===== src/rtl/obi_bus_responder.sv =====
// Protocol-correct OBI memory responder driven by free solver bits for formal environments.
// Define OBI_RESP_FAIRNESS_EN to bound grant and response stalls by MAX_STALL cycles.
module obi_bus_responder #(
    parameter int unsigned MAX_OUTSTANDING = 2,
    parameter int unsigned MAX_STALL       = 4
) (
    input  logic        clock,
    input  logic        reset,
    input  logic        req_i,
    input  logic [31:0] addr_i,
    input  logic        we_i,
    input  logic [3:0]  be_i,
    input  logic [31:0] wdata_i,
    input  logic        rand_gnt_i,
    input  logic        rand_rvalid_i,
    input  logic [31:0] rand_rdata_i,
    output logic        gnt_o,
    output logic        rvalid_o,
    output logic [31:0] rdata_o,
    output logic [2:0]  outstanding_o,
    output logic        violation_o
);

    localparam logic [2:0] MAX_CNT = 3'(MAX_OUTSTANDING);

    typedef struct packed {
        logic [31:0] addr;
        logic        we;
        logic [3:0]  be;
        logic [31:0] wdata;
    } req_fields_t;

    logic [2:0]  cnt_q;
    logic        room;
    logic        force_gnt;
    logic        force_rsp;
    logic        hold_valid_q;
    logic        violation_q;
    req_fields_t cur_req;
    req_fields_t held_q;

    assign cur_req = '{addr: addr_i, we: we_i, be: be_i, wdata: wdata_i};
    assign room    = (cnt_q < MAX_CNT);

    // Grant and response depend only on inputs and registered state, so no input-to-state loop.
    assign gnt_o    = !reset && req_i && room && (rand_gnt_i || force_gnt);
    assign rvalid_o = !reset && (cnt_q != 3'd0) && (rand_rvalid_i || force_rsp);
    assign rdata_o  = rvalid_o ? rand_rdata_i : 32'h0;

    // Registered status reads as zero while reset is held, even before the first clean edge.
    assign outstanding_o = reset ? 3'd0 : cnt_q;
    assign violation_o   = reset ? 1'b0 : violation_q;

    // NOTE: sequential state uses non-blocking assignments so every flop samples pre-edge values.
    always_ff @(posedge clock) begin
        if (reset) begin
            cnt_q <= 3'd0;
        end else begin
            cnt_q <= cnt_q + {2'b00, gnt_o} - {2'b00, rvalid_o};
        end
    end

    // A stalled request must stay asserted with identical fields until it is granted.
    always_ff @(posedge clock) begin
        if (reset) begin
            hold_valid_q <= 1'b0;
            violation_q  <= 1'b0;
        end else begin
            if (hold_valid_q && (!req_i || (cur_req != held_q))) begin
                violation_q <= 1'b1;
            end
            if (gnt_o) begin
                hold_valid_q <= 1'b0;
            end else if (req_i) begin
                hold_valid_q <= 1'b1;
            end
        end
    end

    // NOTE: the held copy is plain datapath with no reset; hold_valid_q alone qualifies it.
    always_ff @(posedge clock) begin
        if (req_i && !gnt_o) begin
            held_q <= cur_req;
        end
    end

`ifdef OBI_RESP_FAIRNESS_EN
    localparam logic [3:0] STALL_LIM = 4'(MAX_STALL);

    logic [3:0] gnt_wait_q;
    logic [3:0] rsp_wait_q;

    assign force_gnt = (gnt_wait_q == STALL_LIM);
    assign force_rsp = (rsp_wait_q == STALL_LIM);

    always_ff @(posedge clock) begin
        if (reset) begin
            gnt_wait_q <= 4'd0;
            rsp_wait_q <= 4'd0;
        end else begin
            // A request blocked only by a full window keeps its accumulated wait.
            if (gnt_o || !req_i) begin
                gnt_wait_q <= 4'd0;
            end else if (room && (gnt_wait_q != STALL_LIM)) begin
                gnt_wait_q <= gnt_wait_q + 4'd1;
            end

            if (rvalid_o || (cnt_q == 3'd0)) begin
                rsp_wait_q <= 4'd0;
            end else if (rsp_wait_q != STALL_LIM) begin
                rsp_wait_q <= rsp_wait_q + 4'd1;
            end
        end
    end
`else
    assign force_gnt = 1'b0;
    assign force_rsp = 1'b0;
`endif

endmodule


===== config.mk =====
export PLATFORM = asap7
export DESIGN_NAME = obi_bus_responder
export DESIGN_NICKNAME = d
export VERILOG_FILES = /design/src/rtl/obi_bus_responder.sv
export SDC_FILE = /design/constraint.sdc
export NUM_CORES = 1
export LEC_CHECK = 0
export BUFFER_PORTS_ARGS = -buffer_cell BUFx2_ASAP7_75t_R
export CAP_MARGIN = 20
export CORE_MARGIN = 1.5
export CORE_UTILIZATION = 55
export CORNER = BC
export CTS_CLUSTER_SIZE = 16
export DETAILED_ROUTE_END_ITERATION = 12
export PLACE_DENSITY = 0.87
export SLEW_MARGIN = 10
export SYNTH_ARGS = -nofsm -noshare
export SYNTH_HDL_FRONTEND = slang
export SYNTH_SLANG_ARGS = --single-unit

===== constraint.sdc =====
# times in ps, capacitances in fF
create_clock -name clock -period 289 [get_ports clock]
set_input_delay 57.8 -clock clock [delete_from_list [all_inputs] [get_ports clock]]
set_output_delay 57.8 -clock clock [all_outputs]
set_load 0.5 [all_outputs]

==> results.yml, run 1 <==
status:
  run_status: "completed"
synth:
  synth-seq-cells: 74
  seq_area_frac_synth: 0.403
  yosys_warnings: 1
  synth.largest_area_cell: "DFFHQNx1"
  synth_compound_area_frac: 0.207
  netlist_top_cells_area: "DFFHQNx1 40%, NOR2x1 14%, AO21x1 14%"
  synth-simple-area-share: 0.246
  synth_cell_type_count: 20
  synthFlopType: "DFFHQNx1"
  synthCells: 395
  synth-xor-area-share: 0.109
  avgSynthCellArea_um2: 0.136
  synth_comb_area_leader: "simple AND/OR/NAND/NOR gates"
  synth_top_area_share: 0.403
  syn_nets: 501
  synth_common_cells: "88 x NOR2x1, 85 x AO21x1, 74 x DFFHQNx1"
  async_reset_ff_frac: 0
  syn_area_um2: 53.6
  yosysMostFrequentCell: "NOR2x1"
  synth_adder_area_share: 0
setup_path:
  cpPeakStageDelay_ps: 54
  path_max_fanout: 34
  critPathArrivalTime_ps: 218
  cpMaxStageDelayCell: "DFFHQNx1"
  critPathTopFamily: "flip-flops"
  crit_path_cell_trace: "NAND2x1 -> OA211x2 -> AND2x2 -> BUFx2"
  start_kind: "flip-flop"
  cp_num_buf_inv: 1
  end_kind: "output pin"
  criticalPathCategory: "flip-flop to output pin"
  crit_required_ps: 231
place:
  port_buffers: 143
  gp_congestion: 0.552
  hpwl_um: 941
  placed_area_um2: 65.4
finish:
  final_layout_size_suffix_gt1_frac: 0.441
  multi_input_area_um2: 30.2
  nFillCells: 510
  area_delta_synth_final_pct: 25.8
  layout.nets: 639
  antenna_cells: 0
  finalInstanceArea_um2: 67.4
  seqCellArea_um2: 21.6
timing:
  worstMarginPinSlew_ps: 88.8
  setup-tns-final_ps: 0
  drv_slew: 0
  period_share: 0.956
  rsz0062_at_grt: "false"
  setup_viol: 0
  hold_viol: 0
  fmax_mhz: 3620
  fin_skew_ps: 5.74
  fin_crit_ps: 276
  relSlewSlack: 0.722
power_and_ir_drop:
  cellInternalPower_mw: 0.729
  clockPowerShare: 0.302
  swShare: 0.277
  pwr-share-comb: 0.223
  power_density_mw_per_mm2: 15000
  p_seq_frac: 0.475
  leakagePower_nw: 40.4
  p_sw_mw: 0.280
  ir_drop_v: 0.00557
clock_tree:
  root_buffer: "BUFx2"
  clockBufferDepth: 2
  cts_tree: "done"
  cts_sinks: 74
  cts_buffers: 9
  cts.htree.levels: 3
  post_cts.repair.setup_buffers: 0
  cts_resized: 0
  clk_pin_slew_ps: 32
  clock_latency_ps: 49
  ctsHoldBuffers: 0
routing:
  drc_errors: 0
  viasPerCell: 6.39
  m3_length_um: 463
  vias: 3899
  wl_m2_um: 475
  wl_per_cell_um: 1.88
  firstDrtPassIters: 3
  wl_um: 1150
  ant_nets: 0
  wl_m4_um: 141
  drtIter0Drc: 95
global_route:
  grt_max_degree: 46
  track_usage: 0.0824
  grt_pass1_vias: 3870
  grt-ovfl-total: 0
  grt_pass1_wl_um: 1790
floorplanning:
  die-area_um2: 166
  core_area_um2: 95.5
  num_rows: 36
  fp.dieW_um: 12.9
  ios: 144
  fp.dieH_um: 12.9
  start_util: 0.561
run:
  maxCapViolations: 0
worst_hold_path:
  hold_class: "primary input to flip-flop"
==> layout by cell type (no fill, tap or decap) <==
cell      synthesis  layout
AND2x2           35      34
AND2x4            0       1
AND4x1            1       1
AO21x1           85      85
AO221x1           4       4
AO221x2           1       1
AO22x1            5       5
BUFx2            14     153
BUFx24            0       3
BUFx3             6       2
BUFx4f            0       1
BUFx6f            0       1
DFFHQNx1         74      74
INVx1             6       6
INVx3             1       2
INVx5             0       1
INVx6             0       1
NAND2x1           4       4
NOR2x1           88      88
OA211x2           4       4
OA21x2            3       3
OAI22x1          10      10
OR4x1             9       9
OR5x1             9       9
XNOR2x1           6       6
XNOR2x2          30      30
==> routing by layer <==
metal,vias up,part of all wire,global-route usage
M1,1616,-,-
M7,-,0,0
M5,0,0.058,0.0361
M3,236,0.40,0.148
M2,1991,0.41,0.186
M6,0,0,0
M4,56,0.12,0.0375
==> state kept, by name (all words and copies together) (netlist names) <==
name,flops
hold_valid_q,1
cnt_q,3
held_q,69
violation_q,1
==> layout make-up <==
class / instances / share of cell area
Clock buffer: 13 / 0.0255
Timing Repair Buffer: 147 / 0.166
Tap cell: 72 / 0.0312
Clock inverter: 3 / 0.00433
Sequential cell: 74 / 0.320
Multi-Input combinational cell: 294 / 0.448
Inverter: 7 / 0.00498
==> worst paths after layout <==
path / startpoint / to / slack (ps) / depth (start not counted)
setup reg to reg: cnt_q[1] / held_q[49] / 59 / 6
hold reg to reg: hold_valid_q / hold_valid_q / 53 / 2
hold / removal: wdata_i[2] / held_q[2] / 21 / 2
setup / recovery: cnt_q[0] / rdata_o[3] / 13 / 4
==> power groups by stage <==
stage	sequential, mW	combinational (mW)	clock, mW
2_1_floorplan	0.489	0.166	0
3_3_place_gp	0.492	0.222	0
3_5_place_dp	0.493	0.225	0
4_1_cts	0.480	0.225	0.306
5_1_grt	0.483	0.235	0.317
6_report	0.480	0.225	0.305
==> kinds of logic (layout without fill, tap and decap cells) <==
family | after synthesis | count (layout)
simple gates | 146 | 146
compound gates | 112 | 112
flops | 74 | 74
xor+xnor | 36 | 36
buf+inv | 27 | 170
==> per-stage QoR <==
stage	instances	setup WS (ps)	utilization	hold WS, ps	power, mW
global placement	594	47.6	0.684	51.8	0.714
CTS	610	13.0	0.705	21.4	1.01
detailed placement	594	43.8	0.684	52.0	0.718
finish	610	12.7	0.705	21.4	1.01
floorplan	395	61.2	-	50.4	0.655
global route	610	3.83	0.705	17.8	1.04
No activity file was read; power rests on OpenSTA's default activity.
==> inputs of run 2 (changes only) <==
CTS_BUF_LIST = BUFx2_ASAP7_75t_R   (was default)
REMOVE_ABC_BUFFERS = 1   (was default)
==> run 2 against run 1 <==
Count of clock-buffer cells in the layout shrank 4; critical path depth is the same; critical endpoint is now rdata_o[14]; worst hold slack improved by 1.4 ps; clock power shrank 36%.
==> results.yml, run 2 (synthesized netlist as in run 1, its figures left out) <==
setup_path:
  end_kind: "output pin"
  critPathTopFamily: "flip-flops"
  critPathArrivalTime_ps: 217
  cpPeakStageDelay_ps: 54
  path_max_fanout: 34
  criticalPathCategory: "flip-flop to output pin"
  crit_required_ps: 231
  start_kind: "flip-flop"
  r2r_slack_ps: 69
  cpMaxStageDelayCell: "DFFHQNx1"
  crit_path_cell_trace: "NAND2x1 -> OA211x2 -> AND2x2 -> BUFx2"
  cp_num_buf_inv: 1
routing:
  ant_nets: 0
  m3_length_um: 479
  drtIter0Drc: 95
  viasPerCell: 6.36
  wl_um: 1160
  wl_m4_um: 159
  vias: 3885
  wl_m2_um: 457
  wl_per_cell_um: 1.90
  drc_errors: 0
  firstDrtPassIters: 3
timing:
  fmax_mhz: 3640
  setup_viol: 0
  hold_viol: 0
  rsz0062_at_grt: "false"
  hold_ws_ps: 22.8
  drv_slew: 0
  worstMarginPinSlew_ps: 97.0
  relSlewSlack: 0.697
  fin_skew_ps: 4.29
  fin_crit_ps: 275
  period_share: 0.952
  setup_slack_ps: 14.0
global_route:
  track_usage: 0.0830
  grt_pass1_wl_um: 1780
  grt_pass1_vias: 3749
  grt_max_degree: 42
  grt-ovfl-total: 0
floorplanning:
  start_util: 0.561
  fp.dieH_um: 12.9
  ios: 144
  die-area_um2: 166
  core_area_um2: 95.5
  fp.dieW_um: 12.9
  num_rows: 36
power_and_ir_drop:
  ir_drop_v: 0.00443
  power_density_mw_per_mm2: 13500
  leakagePower_nw: 39.3
  power_mw: 0.898
clock_tree:
  clockBufferDepth: 2
  cts_buffers: 9
  clock_latency_ps: 47
  ctsHoldBuffers: 0
  root_buffer: "BUFx2"
  cts_tree: "done"
  cts.htree.levels: 3
  cts_resized: 0
  clk_pin_slew_ps: 29
  post_cts.repair.setup_buffers: 0
  cts_sinks: 74
finish:
  mostFrequentLayoutCells: "152 x BUFx2, 88 x NOR2x1, 85 x AO21x1"
  fin_util: 0.695
  seqCellArea_um2: 21.6
  top_register: "held_q"
  largest_reg_flops: 69
  stdcell_count: 611
  layout.nets: 640
  antenna_cells: 0
  final_common_cell: "BUFx2"
  final_layout_size_suffix_gt1_frac: 0.442
  area_delta_synth_final_pct: 24.0
  multi_input_area_um2: 30.2
  reg_top3: "held_q: 69 flops, cnt_q: 3 flops"
  nFillCells: 486
place:
  pre_cts_ws_ps: 43.2
  hpwl_um: 959
  port_buffers: 143
  dp.cells: 595
  gp_congestion: 0.536
status:
  run_status: "completed"
run:
  maxCapViolations: 0
worst_hold_path:
  hold_class: "primary input to flip-flop"
[run 2: area by class of cell]
type                       count  area share
clock inverter                 7     0.00703
sequential                    74       0.325
tap                           72      0.0316
inverter                       7     0.00505
clock buffer                   9     0.00988
timing repair buffer         148       0.167
multi-input combinational    294       0.454
[run 2: worst register-to-register path, stage by stage (launching register included)]
cell	delay [ps]
DFFHQNx1	53
AND4x1	27
NAND2x1	16
AND2x4	33
BUFx6f	50
NOR2x1	19
AO21x1	13
[run 2: final timing paths]
kind,cells past startpoint,end,start
max,4,rdata_o[14],cnt_q[0]
min,2,held_q[21],wdata_i[21]
max reg2reg,6,held_q[44],cnt_q[1]
min reg2reg,2,held_q[12],held_q[12]
[run 2: metal layers]
layer  part of all wire  vias up  GRT usage
M7                    0        -          0
M6                    0        0          0
M5                0.054        0     0.0369
M4                 0.14       57     0.0462
M3                 0.41      234      0.150
M2                 0.39     1976      0.177
M1                    -     1618          -
[run 2: power breakdown]
| group | switching (mW) | leakage (nW) | internal [mW] |
|---|---|---|---|
| clock | 0.141 | 0.685 | 0.0522 |
| combinational | 0.0854 | 27.1 | 0.139 |
| sequential | 0.0449 | 11.5 | 0.435 |
[run 2: through the flow]
step / area [µm²] / TNS, ps
6_report: 66.4 / 0
5_1_grt: 66.4 / 0
4_1_cts: 66.4 / 0
3_5_place_dp: 65.3 / 0
3_3_place_gp: 65.3 / 0
2_1_floorplan: 52.0 / -2025
==> inputs of run 3 (changes only) <==
CAP_MARGIN = default   (was 20)
CORE_UTILIZATION = 25   (was 55)
PLACE_DENSITY = 0.48   (was 0.87)
==> run 3 against run 2 <==
Sequential power about the same; highest routed layer unchanged; count of clock-buffer cells in the layout unchanged; worst setup slack worse by 2.0 ps; maximum frequency down 0.71%; worst hold slack worse by 0.78 ps; total power down 1.4%; routed wire length up 11%; cell count up 5.1%; clock skew down 0.36 ps; non-clock buffer count down 1; critical path type unchanged; global-route usage down 3.3 points; core utilization down 37 points.
==> results.yml, run 3 (synthesized netlist as in run 1, its figures left out) <==
status:
  run_status: "completed"
finish:
  top_register: "held_q"
  layout.nets: 639
  nFillCells: 1014
  largest_reg_flops: 69
  area_delta_synth_final_pct: 25.2
  antenna_cells: 0
  final_common_cell: "BUFx2"
  final_layout_size_suffix_gt1_frac: 0.438
  mostFrequentLayoutCells: "152 x BUFx2, 88 x NOR2x1, 85 x AO21x1"
  reg_top3: "held_q: 69 flops, cnt_q: 3 flops"
  stdcell_count: 642
  finalInstanceArea_um2: 67.1
setup_path:
  end_kind: "output pin"
  criticalPathCategory: "flip-flop to output pin"
  rr_endpoint: "held_q[25]"
  start_kind: "flip-flop"
  path_max_fanout: 34
  crit_required_ps: 231
  crit_path_cell_trace: "NAND2x1 -> OA211x2 -> AND2x2 -> BUFx2"
  cp_num_buf_inv: 1
  endpoint: "rdata_o[19]"
  critPathTopFamily: "flip-flops"
  cpMaxStageDelayCell: "DFFHQNx1"
  critPathArrivalTime_ps: 219
  cpPeakStageDelay_ps: 54
  reg2reg_depth: 6
  r2r_start: "cnt_q[1]"
  critPathLaunch: "cnt_q[0]"
  crit_cells: 4
  r2r_slack_ps: 75
global_route:
  grt_pass1_vias: 3693
  grt_max_degree: 35
  grt_pass1_wl_um: 1930
  track_usage: 0.0498
  grt-ovfl-total: 0
routing:
  firstDrtPassIters: 3
  wl_per_cell_um: 2.01
  ant_nets: 0
  drtIter0Drc: 57
  wl_um: 1290
  drc_errors: 0
  vias: 3900
  viasPerCell: 6.07
worst_hold_path:
  hold_start: "addr_i[18]"
  hold_class: "primary input to flip-flop"
timing:
  worstMarginPinSlew_ps: 79.0
  period_share: 0.958
  fin_skew_ps: 3.93
  drv_slew: 0
  setup_viol: 0
  hold_viol: 0
  fmax_mhz: 3610
  fin_crit_ps: 277
  rsz0062_at_grt: "false"
  relSlewSlack: 0.753
run:
  maxCapViolations: 0
clock_tree:
  cts_resized: 0
  clk_pin_slew_ps: 28
  ctsHoldBuffers: 0
  post_cts.repair.setup_buffers: 0
  cts_tree: "done"
  cts_sinks: 74
  clock_latency_ps: 48
  clockBufferDepth: 2
  root_buffer: "BUFx2"
  cts_buffers: 9
  cts.htree.levels: 3
power_and_ir_drop:
  pwr-share-comb: 0.253
  cellInternalPower_mw: 0.621
  ir_drop_v: 0.00239
  p_seq_frac: 0.541
  power_density_mw_per_mm2: 13200
  leakagePower_nw: 39.0
  swShare: 0.299
  p_sw_mw: 0.265
  power_mw: 0.885
  clockPowerShare: 0.206
place:
  dp.cells: 628
  hpwl_um: 1060
  gp_congestion: 0.548
  port_buffers: 143
  placed_area_um2: 66.1
floorplanning:
  num_rows: 53
  die-area_um2: 311
  ios: 144
  start_util: 0.257
  fp.dieH_um: 17.6
  fp.dieW_um: 17.6
  core_area_um2: 209
-- run 3: changes by cell type in the layout (fill, tap and decap cells not counted) --
cell and delta:
INVx3 -1, INVx4 -1, BUFx6f -1
-- run 3: power by group through the flow --
stage	clock network (mW)	registers (mW)	logic (mW)
global route	0.202	0.483	0.235
detailed placement	0	0.493	0.225
finish	0.183	0.479	0.224
floorplan	0	0.489	0.167
global placement	0	0.492	0.223
CTS	0.191	0.479	0.226
-- run 3: area by class of cell --
cell class,count,area (µm²),share of cell area
Clock buffer,9,0.656,0.00978
Multi-Input combinational cell,294,30.2,0.450
Sequential cell,74,21.6,0.322
Clock inverter,5,0.306,0.00456
Timing Repair Buffer,147,10.9,0.163
Tap cell,106,3.09,0.0461
Inverter,7,0.335,0.00500
-- run 3: how the worst min path moves through the flow --
| stage | to | slack (ps) | depth (start not counted) |
|---|---|---|---|
| 5_1_grt | held_q[16] | 17 | 2 |
| 3_3_place_gp | held_q[45] | 52 | 2 |
| 3_5_place_dp | held_q[47] | 52 | 2 |
| 6_report | held_q[55] | 22 | 2 |
| 2_1_floorplan | held_q[27] | 51 | 2 |
| 4_1_cts | held_q[55] | 19 | 2 |
-- run 3: through the flow --
step	hold slack, ps	setup WS (ps)	TNS (ps)	util
after floorplan	51.1	-29.3	-2025	-
after global placement	51.8	45.1	0	0.317
after detailed placement	52.0	42.2	0	0.317
after CTS	19.3	10.0	0	0.322
after global routing	17.1	0.0936	0	0.322
final	22.1	12.0	0	0.322
-- run 3: metal layers --
layer / routed length (µm) / up-vias / track usage
M1: - / 1615 / -
M2: 528 / 1994 / 0.109
M3: 475 / 228 / 0.0794
M4: 189 / 63 / 0.0310
M5: 99 / 0 / 0.0294
M6: 0 / 0 / 0
M7: 0 / - / 0
